### config.mk
export PLATFORM = asap7
export DESIGN_NAME = pc_fetch_unit
export DESIGN_NICKNAME = d
export VERILOG_FILES = /design/src/rtl/pc_fetch_unit.sv
export SDC_FILE = /design/constraint.sdc
export NUM_CORES = 1
export LEC_CHECK = 0
export ABC_AREA = 0
export ABC_CLOCK_PERIOD_IN_PS = 1080
export BUFFER_PORTS_ARGS = -buffer_cell BUFx3_ASAP7_75t_R
export CAP_MARGIN = 10
export CORE_MARGIN = 3
export CORE_UTILIZATION = 55
export CORNER = WC
export CTS_CLUSTER_SIZE = 24
export DETAILED_ROUTE_END_ITERATION = 6
export GPL_TIMING_DRIVEN = 0
export MAX_ROUTING_LAYER = M5
export PLACE_DENSITY = 0.95
export SETUP_SLACK_MARGIN = 2.0
export SYNTH_ARGS = -nofsm -noshare
export SYNTH_HDL_FRONTEND = slang
export SYNTH_SLANG_ARGS = --single-unit
export TNS_END_PERCENT = 50
### constraint.sdc
# times in ps, capacitances in fF
create_clock -name i_clk -period 1080 [get_ports i_clk]
set_input_delay 108 -clock i_clk [delete_from_list [all_inputs] [get_ports i_clk]]
set_output_delay 108 -clock i_clk [all_outputs]
set_load 3 [all_outputs]
### src/rtl/pc_fetch_unit.sv
// rtl/pc_fetch_unit.sv - PC register and instruction-fetch sequencer
// Requests a word at the PC, holds it for decode, and loads the next PC on retire.
module pc_fetch_unit #(
   parameter int               WIDTH    = 16,
   parameter logic [WIDTH-1:0] RESET_PC = '0
) (
   input  logic             i_clk,
   input  logic             i_rst,
   input  logic [WIDTH-1:0] i_pc_next,
   input  logic             i_pc_we,
   input  logic             i_halt,
   input  logic [WIDTH-1:0] i_imem_data,
   input  logic             i_imem_valid,
   input  logic             i_instr_ready,
   output logic [WIDTH-1:0] o_pc,
   output logic [WIDTH-1:0] o_imem_addr,
   output logic             o_imem_rd_en,
   output logic [WIDTH-1:0] o_instr_out,
   output logic             o_instr_valid,
   output logic             o_instr_taken,
   output logic             o_halted,
   output logic [WIDTH-1:0] o_retire_cnt
);

   typedef enum logic [2:0] {
      S_REQ  = 3'd0,
      S_WAIT = 3'd1,
      S_HOLD = 3'd2,
      S_EXEC = 3'd3,
      S_HALT = 3'd4
   } state_t;

   state_t           r_state;
   logic [WIDTH-1:0] r_pc;
   logic [WIDTH-1:0] r_instr;
   logic             r_instr_valid;
   logic             r_instr_taken;
   logic             r_halted;
   logic [WIDTH-1:0] r_retire_cnt;

   always_ff @(posedge i_clk or posedge i_rst) begin
      if (i_rst) begin
         r_state       <= S_REQ;
         r_pc          <= RESET_PC;
         r_instr       <= '0;
         r_instr_valid <= 1'b0;
         r_instr_taken <= 1'b0;
         r_halted      <= 1'b0;
         r_retire_cnt  <= '0;
      end else begin
         case (r_state)
            S_REQ: begin
               r_state <= S_WAIT;
            end
            S_WAIT: begin
               if (i_imem_valid) begin
                  r_instr       <= i_imem_data;
                  r_instr_valid <= 1'b1;
                  r_state       <= S_HOLD;
               end
            end
            S_HOLD: begin
               if (r_instr_valid && i_instr_ready) begin
                  r_instr_valid <= 1'b0;
                  r_instr_taken <= 1'b1;
                  r_state       <= S_EXEC;
               end
            end
            S_EXEC: begin
               // pc_next is already the fully computed target; no increment here.
               if (i_pc_we) begin
                  r_pc          <= i_pc_next;
                  r_retire_cnt  <= r_retire_cnt + WIDTH'(1);
                  r_instr_taken <= 1'b0;
                  if (i_halt) begin
                     r_halted <= 1'b1;
                     r_state  <= S_HALT;
                  end else begin
                     r_state  <= S_REQ;
                  end
               end
            end
            S_HALT: begin
               r_state <= S_HALT;
            end
            default: begin
               r_state <= S_REQ;
            end
         endcase
      end
   end

   // Read request is gated by reset so it drops the instant reset asserts.
   assign o_imem_rd_en  = (r_state == S_REQ) && !i_rst;
   assign o_pc          = r_pc;
   assign o_imem_addr   = r_pc;
   assign o_instr_out   = r_instr;
   assign o_instr_valid = r_instr_valid;
   assign o_instr_taken = r_instr_taken;
   assign o_halted      = r_halted;
   assign o_retire_cnt  = r_retire_cnt;

endmodule

# --- Word level (Yosys, flattened, before mapping) ---
# Cells that the tools add are included.
totals:
  register_bits: 54
  latchBits: 0
  ram_bits: 0
  romBits: 0
  in_bits: 38
  memories: 0
op_classes:
  n_addsub: 1
  multipliers: 0
  div: 0
  magnitude_cmp: 0
  n_eq_ne: 7
  n_shift: 0
  muxes: 11
  n_bitwise: 0
  n_reduce_logical: 12
ops:
  columns: ["operator", "count"]
  rows:
  - ["adder 16 x 1 -> 16 bit (second input constant)", 1]
  - ["case mux 3 bit (5 select lines)", 1]
  - ["two-way mux 3 bit", 4]
  - ["AND reduction 3 bit", 4]
  - ["equality test 3 x 2 -> 1 bit (second input constant)", 2]
  - ["inequality test 2 bit (second input constant)", 3]
  - ["two-way mux 1 bit", 4]
  - ["case mux 1 bit (2 select lines)", 2]
  - ["AND reduction 2 bit", 2]
  - ["nonzero test 2 bit", 2]
  - ["equality test 3 x 1 -> 1 bit (second input constant)", 1]
  - ["equality test 3 bit (second input constant)", 1]
  - ["zero test 3 bit", 1]
  - ["logical AND 1 bit", 2]
  - ["zero test 1 bit", 1]

# --- Longest topological paths before layout ---
# Gate-level depths: netlist of the first run.
logic_depth:
  word_depth: 3
  ltp_mapped: 7
  depth_no_buf: 4

# --- Least setup slack after synthesis of the first run ---
# OpenSTA, ideal clock, no wires.
synth_path:
  path_kind: "in2out"
  from: "in i_rst"
  to: "out o_imem_rd_en"
  t_arrival_ps: 473.7
  required_ps: 972.0
  slack_ps: 498.3
  cell_stages: 2
  n_path_buf: 0
  path_cell_list: "INVx1 -> AND4x1"
synth_via:
  elab_chain_len: 2
synth_lines:
  columns: ["element", "line_no", "rtl"]
  rows:
  - ["start, declared", "8", "input logic i_rst,"]
  - ["zero test 1 bit", "94", "assign o_imem_rd_en = (r_state == S_REQ) && !i_rst;"]
  - ["logical AND 1 bit", "94", null]
  - ["end, declared", "17", "output logic o_imem_rd_en,"]
# Every way passes these cells.

# --- Worst setup path in the final report of the first run ---
layout_path:
  from: "reg r_state[2]"
  to: "reg r_retire_cnt[7], in the netlist o_retire_cnt[7]"
layout_via:
  elab_chain_len: 2
layout_lines:
  columns: ["element", "line_no", "rtl"]
  rows:
  - ["start, declared", "33", "state_t r_state;"]
  - ["start signal, assigned", "43", "r_state <= S_REQ;"]
  - ["start signal, assigned", "53", "r_state <= S_WAIT;"]
  - ["start signal, assigned", "59", "r_state <= S_HOLD;"]
  - ["equality test 3 x 2 -> 1 bit", "51", "case (r_state)"]
  - ["AND reduction 2 bit (no source line)", null, null]
  - ["end signal, assigned", "73", "r_retire_cnt <= r_retire_cnt + WIDTH'(1);"]
  - ["end, declared", "39", "logic [WIDTH-1:0] r_retire_cnt;"]
# Every way passes these cells.
# A chain may end at the register's enable or synchronous reset.

==> flow_metrics.py, run 1 <==
metrics = {
    "floorplan": {
        "initial_utilization_pct": 58.9,
        "fp.dieArea_um2": 205,
        "die_h_um": 14.3,
        "core_area_um2": 64.7,
        "floorplan.rows": 29,
        "design.portCount": 106,
        "dieWidth_um": 14.3,
    },
    "routing": {
        "vias": 2842,
        "wl_m3_um": 446,
        "wl_per_cell_um": 2.10,
        "drt.antenna.violating_nets": 0,
        "m4RoutedLength_um": 145,
        "wl_m2_um": 349,
        "detail_route.first_pass.iterations": 4,
        "detail_route.drc_violations": 0,
        "dr.first_iter.drc_count": 36,
        "detail_route.vias_per_cell": 5.85,
        "finalWirelength_mm": 1.02,
    },
    "critical_path": {
        "cp-endpoint": "o_retire_cnt[7]$_DFFE_PP0P_",
        "crit-reg2reg-launch": "r_state[2]$_DFFE_PP0P_",
        "worst_setup_path_start_kind": "flop",
        "worstPathMaxFanout": 10,
        "criticalPathCategory": "reg -> reg",
        "worst_setup_path_end_kind": "flop",
        "startpoint": "r_state[2]$_DFFE_PP0P_",
        "critical_path.reg2reg.endpoint": "o_retire_cnt[7]$_DFFE_PP0P_",
        "arrival_ps": 495,
        "timing.reg2reg.setup_slack_ps": 647,
        "r2r_cells": 5,
        "required_ps": 1142,
    },
    "layout": {
        "post_route_cells_drive_above_1_share_pct": 45.3,
        "antenna_cells": 0,
        "final_net_count": 465,
        "layout-area-overhead-vs-synth_pct": 37.1,
    },
    "run": {
        "drv_cap": 0,
    },
    "synth": {
        "synth_top_cells_by_count": "INVx1_ASAP7_75t_R, DFFASRHQNx1_ASAP7_75t_R, OA21x2_ASAP7_75t_R",
        "register_area_share_after_synthesis_pct": 53.7,
        "synth.ff_latch_count": 54,
        "portion_of_synthesized_cell_area_occupied_by_the_leading_cell_type_pct": 53.7,
        "synthMostInstantiatedCell": "INVx1_ASAP7_75t_R",
        "synth.cell_area_um2": 38.1,
        "synth_unique_cells": 23,
        "largest_cells_by_area_after_synthesis": "DFFASRHQNx1_ASAP7_75t_R, OA21x2_ASAP7_75t_R, INVx1_ASAP7_75t_R",
        "ys_warn_count": 1,
        "postSynthAreaPerCell_um2": 0.146,
        "synthDominantAreaCellType": "DFFASRHQNx1_ASAP7_75t_R",
        "asyncSetResetFlopFracSynth_pct": 100,
        "synth_cells": 261,
        "postSynth.topFlopCell": "DFFASRHQNx1_ASAP7_75t_R",
    },
    "outcome": {
        "run_status": "completed",
    },
    "min_path": {
        "timing.hold.worst.class": "in -> async",
    },
    "clock_network": {
        "post_cts_hold_fix_bufs": 0,
        "tritoncts.num_buffers": 5,
        "cts.reportedPaths.clkPinSlew_ps": 74,
        "cts_max_level": 2,
        "postCtsSetupBuffers": 0,
        "clk-insertion-delay-late_ps": 87,
        "cts_resized": 0,
        "clockRootBuffer": "BUFx2_ASAP7_75t_R",
        "sink_count": 54,
        "clockBufferDepth": 2,
        "tritoncts": "done",
    },
    "sta": {
        "clock-skew-final_ps": 11.1,
        "worstMarginPinSlew_ps": 117,
        "rsz0062_at_grt": "false",
        "final_min_period_over_clock_period_pct": 40.1,
        "setup_viol_count_final": 0,
        "fmax_mhz": 2310,
        "hold_viol": 0,
        "final_max_slew_viol_count": 0,
        "worst_hold_slack_ps": 30.0,
        "finalCriticalPeriod_ps": 433,
        "final_setup_tns_ps": 0,
        "timing.slew.headroom_pct": 63.4,
    },
    "power_and_ir_drop": {
        "power_density_mw_per_mm2": 4540,
        "vdd_ir_drop_max_mv": 1.15,
        "static-leakage-power_uw": 0.545,
    },
    "global_routing": {
        "gr-usage-m3_pct": 11.0,
        "gr-total-overflow": 0,
        "grt_pass1_wl_mm": 1.56,
        "track_usage_pct": 7.77,
        "grt_pass1_vias": 2793,
        "grt_max_degree": 32,
        "grt_busiest_layer": "M2",
        "grt_use_m2_pct": 11.7,
        "m4_usage_pct": 3.86,
    },
    "place": {
        "port_buffers": 105,
        "routabilityCongestion": 0.566,
        "detailedPlacementHpwl_um": 877,
    },
}
final cells by class:
class | count | area (um^2)
Buffer | 28 | 2.26
Clock buffer | 6 | 0.437
Clock inverter | 2 | 0.160
Fill cell | 335 | 12.4
Inverter | 56 | 2.49
Multi-Input combinational cell | 122 | 12.9
Sequential cell | 54 | 20.5
Tap cell | 58 | 1.69
Tie cell | 54 | 2.36
Timing Repair Buffer | 106 | 9.51
placed cells by master, fill, tap and decap left out, drive strengths merged:
cell,synthesis,final
AO32,1,1
AO21,1,1
OR5,4,4
OR2,3,3
TIEHI,1,54
OA211,2,2
OR4,9,9
AND2,3,3
XNOR2,15,15
AND4,1,1
BUF,28,140
INV,56,58
OAI22,1,1
AND3,3,3
OR3,23,23
NAND2,18,18
AOI21,1,1
OA21,33,33
OAI21,4,4
DFFASRHQN,54,54
metrics by stage:
step                      cells  utilization [%]  power (uW)  cell area [um^2]  setup WS [ps]
final                       486             80.8         237              52.3            647
after global routing        486             80.8         248              52.3            631
after CTS                   486             80.8         240              52.3            651
after detailed placement    478             79.9         222              51.7            665
after global placement      477             79.3         219              51.3            394
after floorplan             314                -         171              40.4            498
worst min-delay path by stage:
stage                                       end  depth (start not counted)                      start  slack (ps)
floorplan             o_instr_valid$_DFFE_PP0P_                          1  o_instr_valid$_DFFE_PP0P_          79
global placement      o_instr_valid$_DFFE_PP0P_                          1  o_instr_valid$_DFFE_PP0P_          82
detailed placement    o_instr_valid$_DFFE_PP0P_                          1  o_instr_valid$_DFFE_PP0P_          84
CTS                  o_imem_addr[9]$_DFFE_PP0P_                          2                      i_rst          29
finish              o_retire_cnt[7]$_DFFE_PP0P_                          2                      i_rst          30
global route         o_imem_addr[9]$_DFFE_PP0P_                          2                      i_rst          26
state kept, by name, indices dropped and copies added (netlist names):
signal,flops
r_state,3
o_instr_taken,1
o_retire_cnt,16
o_instr_valid,1
o_imem_addr,16
o_instr_out,16
o_halted,1
per-layer routing:
layer / share of wire [%] / vias to the layer above
M6: 0 / 0
M1: - / 1072
M4: 14 / 58
M3: 44 / 217
M7: 0 / -
M2: 34 / 1495
M5: 7.9 / 0
worst max-delay path, stage by stage, from the launching register on:
cell,delay [ps]
DFFASRHQNx1_ASAP7_75t_R,138
NAND2x1_ASAP7_75t_R,31
BUFx2_ASAP7_75t_R,51
OR3x1_ASAP7_75t_R,78
OR3x1_ASAP7_75t_R,61
XNOR2x2_ASAP7_75t_R,46
report_power, final:
| part | leakage, uW | switching [uW] | total (uW) | internal [uW] |
|---|---|---|---|---|
| clock | 0.00813 | 14.2 | 19.4 | 5.21 |
| sequential | 0.133 | 9.77 | 79.3 | 69.4 |
| combinational | 0.403 | 69.0 | 139 | 69.3 |
| total | 0.545 | 93.0 | 237 | 144 |
logic make-up (layout without fill, tap and decap cells):
family                    count (synthesis)  after routing  synth area share [%]
AOI/OAI and AO/OA                        43             43                  11.9
xor gates and xnor gates                 15             15                  6.54
buffers and inverters                    84            198                  12.4
DFF                                      54             54                  53.7
other                                     1             54                 0.115
and+or+nand+nor                          64             64                  15.4
Power figures use the tool's default switching activity.
==> run 2, diff against run 1 <==
Settings changed: ABC_AREA 0 to 1, ABC_CLOCK_PERIOD_IN_PS 1080 to 453, CORE_UTILIZATION 55 to 52, PLACE_DENSITY 0.95 to 0.92.
Clock period 1080 ps to 453 ps, I/O delays scaled along.
==> flow_metrics.py, run 2 <==
metrics = {
    "sta": {
        "setup_viol_count_final": 0,
        "rsz0062_at_grt": "false",
        "final_min_period_over_clock_period_pct": 90.7,
        "timing.final.ws_setup_ps": 42.1,
        "hold_viol": 0,
        "fmax_mhz": 2430,
        "final_max_slew_viol_count": 0,
        "finalCriticalPeriod_ps": 411,
        "clock-skew-final_ps": 10.4,
        "timing.slew.headroom_pct": 70.7,
        "worstMarginPinSlew_ps": 93.8,
    },
    "clock_network": {
        "postCtsSetupBuffers": 0,
        "tritoncts": "done",
        "clockBufferDepth": 2,
        "clockRootBuffer": "BUFx2_ASAP7_75t_R",
        "post_cts_hold_fix_bufs": 66,
        "clk-insertion-delay-late_ps": 88,
        "cts_max_level": 2,
        "sink_count": 54,
        "tritoncts.num_buffers": 5,
        "cts.reportedPaths.clkPinSlew_ps": 73,
        "cts_resized": 0,
    },
    "layout": {
        "cell_area_after_layout_um2": 60.8,
        "layout-area-overhead-vs-synth_pct": 48.7,
        "finalNonFillerCells": 592,
        "layout_common_cells": "BUFx3_ASAP7_75t_R, BUFx2_ASAP7_75t_R, INVx1_ASAP7_75t_R",
        "fin_util_pct": 82.5,
        "antenna_cells": 0,
        "final_common_cell": "BUFx3_ASAP7_75t_R",
        "post_route_cells_drive_above_1_share_pct": 50.9,
        "final_net_count": 567,
    },
    "critical_path": {
        "startpoint": "r_state[2]$_DFFE_PP0P_",
        "arrival_ps": 468,
        "worst_setup_path_start_kind": "flop",
        "crit_path_max_incr_delay_ps": 131,
        "worstPathMaxFanout": 9,
        "critical-path-slowest-cell": "DFFASRHQNx1_ASAP7_75t_R",
        "criticalPathCategory": "reg -> reg",
        "crit-reg2reg-launch": "r_state[2]$_DFFE_PP0P_",
        "worst_setup_path_end_kind": "flop",
        "critical_path.most_common_cell": "NOR2x2_ASAP7_75t_R",
        "worst_path_cell_chain": "INVx3 -> NOR2x2 -> NAND3x2 -> NOR2x2 -> NAND2x2 -> XOR2x1",
        "required_ps": 510,
    },
    "synth": {
        "register_area_share_after_synthesis_pct": 50.1,
        "synth.cell_area_um2": 40.9,
        "synth_top_cells_by_count": "INVx1_ASAP7_75t_R, DFFASRHQNx1_ASAP7_75t_R, NAND2x1_ASAP7_75t_R",
        "ys_warn_count": 1,
        "synth_cells": 289,
        "largest_cells_by_area_after_synthesis": "DFFASRHQNx1_ASAP7_75t_R, INVx1_ASAP7_75t_R, NAND2x1_ASAP7_75t_R",
        "synthDominantAreaCellType": "DFFASRHQNx1_ASAP7_75t_R",
        "synth.ff_latch_count": 54,
        "portion_of_synthesized_cell_area_occupied_by_the_leading_cell_type_pct": 50.1,
        "postSynthAreaPerCell_um2": 0.141,
        "asyncSetResetFlopFracSynth_pct": 100,
        "postSynth.topFlopCell": "DFFASRHQNx1_ASAP7_75t_R",
        "synth_unique_cells": 30,
        "synthMostInstantiatedCell": "INVx1_ASAP7_75t_R",
    },
    "routing": {
        "drt.antenna.violating_nets": 0,
        "wl_m3_um": 583,
        "finalWirelength_mm": 1.19,
        "detail_route.first_pass.iterations": 4,
        "vias": 3388,
        "m4RoutedLength_um": 142,
        "detail_route.drc_violations": 0,
        "wl_m2_um": 407,
        "detail_route.vias_per_cell": 5.72,
        "dr.first_iter.drc_count": 44,
        "wl_per_cell_um": 2.01,
    },
    "floorplan": {
        "floorplan.rows": 31,
        "core_area_um2": 73.7,
        "fp.dieArea_um2": 221,
        "dieWidth_um": 14.9,
        "initial_utilization_pct": 55.5,
        "design.portCount": 106,
        "die_h_um": 14.9,
    },
    "power_and_ir_drop": {
        "power_frac_seq_pct": 32.3,
        "power_frac_comb_pct": 59.2,
        "power_frac_clock_pct": 8.4,
        "power.share.switching_pct": 41.1,
        "power.internal_uw": 372,
        "power.switching_uw": 260,
        "power_density_mw_per_mm2": 10400,
        "vdd_ir_drop_max_mv": 3.68,
        "static-leakage-power_uw": 0.651,
        "power_uw": 633,
    },
    "run": {
        "drv_cap": 0,
    },
    "outcome": {
        "run_status": "completed",
    },
    "place": {
        "detailedPlace.worstSlack_ps": 63.2,
        "placed_cells_incl_taps": 511,
        "port_buffers": 105,
        "placedInstanceArea_um2": 54.7,
        "routabilityCongestion": 0.578,
        "detailedPlacementHpwl_um": 883,
    },
    "global_routing": {
        "grt_max_degree": 21,
        "grt_pass1_wl_mm": 1.84,
        "track_usage_pct": 8.39,
        "gr-total-overflow": 0,
        "grt_pass1_vias": 3332,
    },
    "min_path": {
        "timing.hold.worst.class": "in -> async",
    },
}
run 2: final cells by class:
cell class / instances / area (um^2)
tie cells: 54 / 2.36
fillers: 282 / 12.9
clock buffers: 7 / 0.642
clock inverters: 1 / 0.102
flip-flops and latches: 54 / 20.5
inverters: 63 / 2.86
repair buffers: 180 / 15.0
multi-input cells: 147 / 15.5
well taps: 62 / 1.81
plain buffers: 24 / 2.00
run 2: routing by layer:
metal	global-route usage, %	up-vias	part of all wire, %
M2	12.6	1805	34
M4	3.06	53	12
M3	13.5	262	49
M5	2.09	0	4.7
M6	-	0	0
M7	-	-	0
M1	-	1268	-
run 2: cells by family after synthesis:
logic type / count (synthesis) / share of synthesized area [%]
simple gates: 92 / 22.6
compound gates: 46 / 11.7
xor+xnor: 9 / 3.64
buf+inv: 87 / 11.8
flops: 54 / 50.1
other cells: 1 / 0.107
run 2: path summary, 6_finish.rpt:
path	end	slack, ps	cells past startpoint
max reg2reg	o_retire_cnt[6]$_DFFE_PP0P_	42	6
max	o_retire_cnt[6]$_DFFE_PP0P_	42	6
max in group asynchronous	o_retire_cnt[7]$_DFFE_PP0P_	332	5
min reg2reg	o_instr_taken$_DFFE_PP0P_	83	1
min	o_instr_out[15]$_DFFE_PP0P_	12	4
min in group i_clk	o_instr_out[4]$_DFFE_PP0P_	24	4
run 2: critical path: cells and delay by family (launching register included):
family | cells | cell delay [ps]
DFF | 1 | 131
xor gates and xnor gates | 1 | 34
buffers and inverters | 1 | 33
and+or+nand+nor | 4 | 175
run 2: power groups by stage:
stage	clock network, uW	logic [uW]	registers, uW
after floorplan	0	246	203
after global placement	0	358	206
after detailed placement	0	365	207
after CTS	54.1	374	204
after global routing	56.9	394	208
final	53.4	375	204
run 2: through the flow:
stage / setup TNS (ps) / hold WS [ps]
6_report: 0 / 11.7
5_1_grt: 0 / 5.13
4_1_cts: 0 / 0.0334
3_5_place_dp: 0 / 63.4
3_3_place_gp: -109 / 63.5
2_1_floorplan: 0 / 37.9
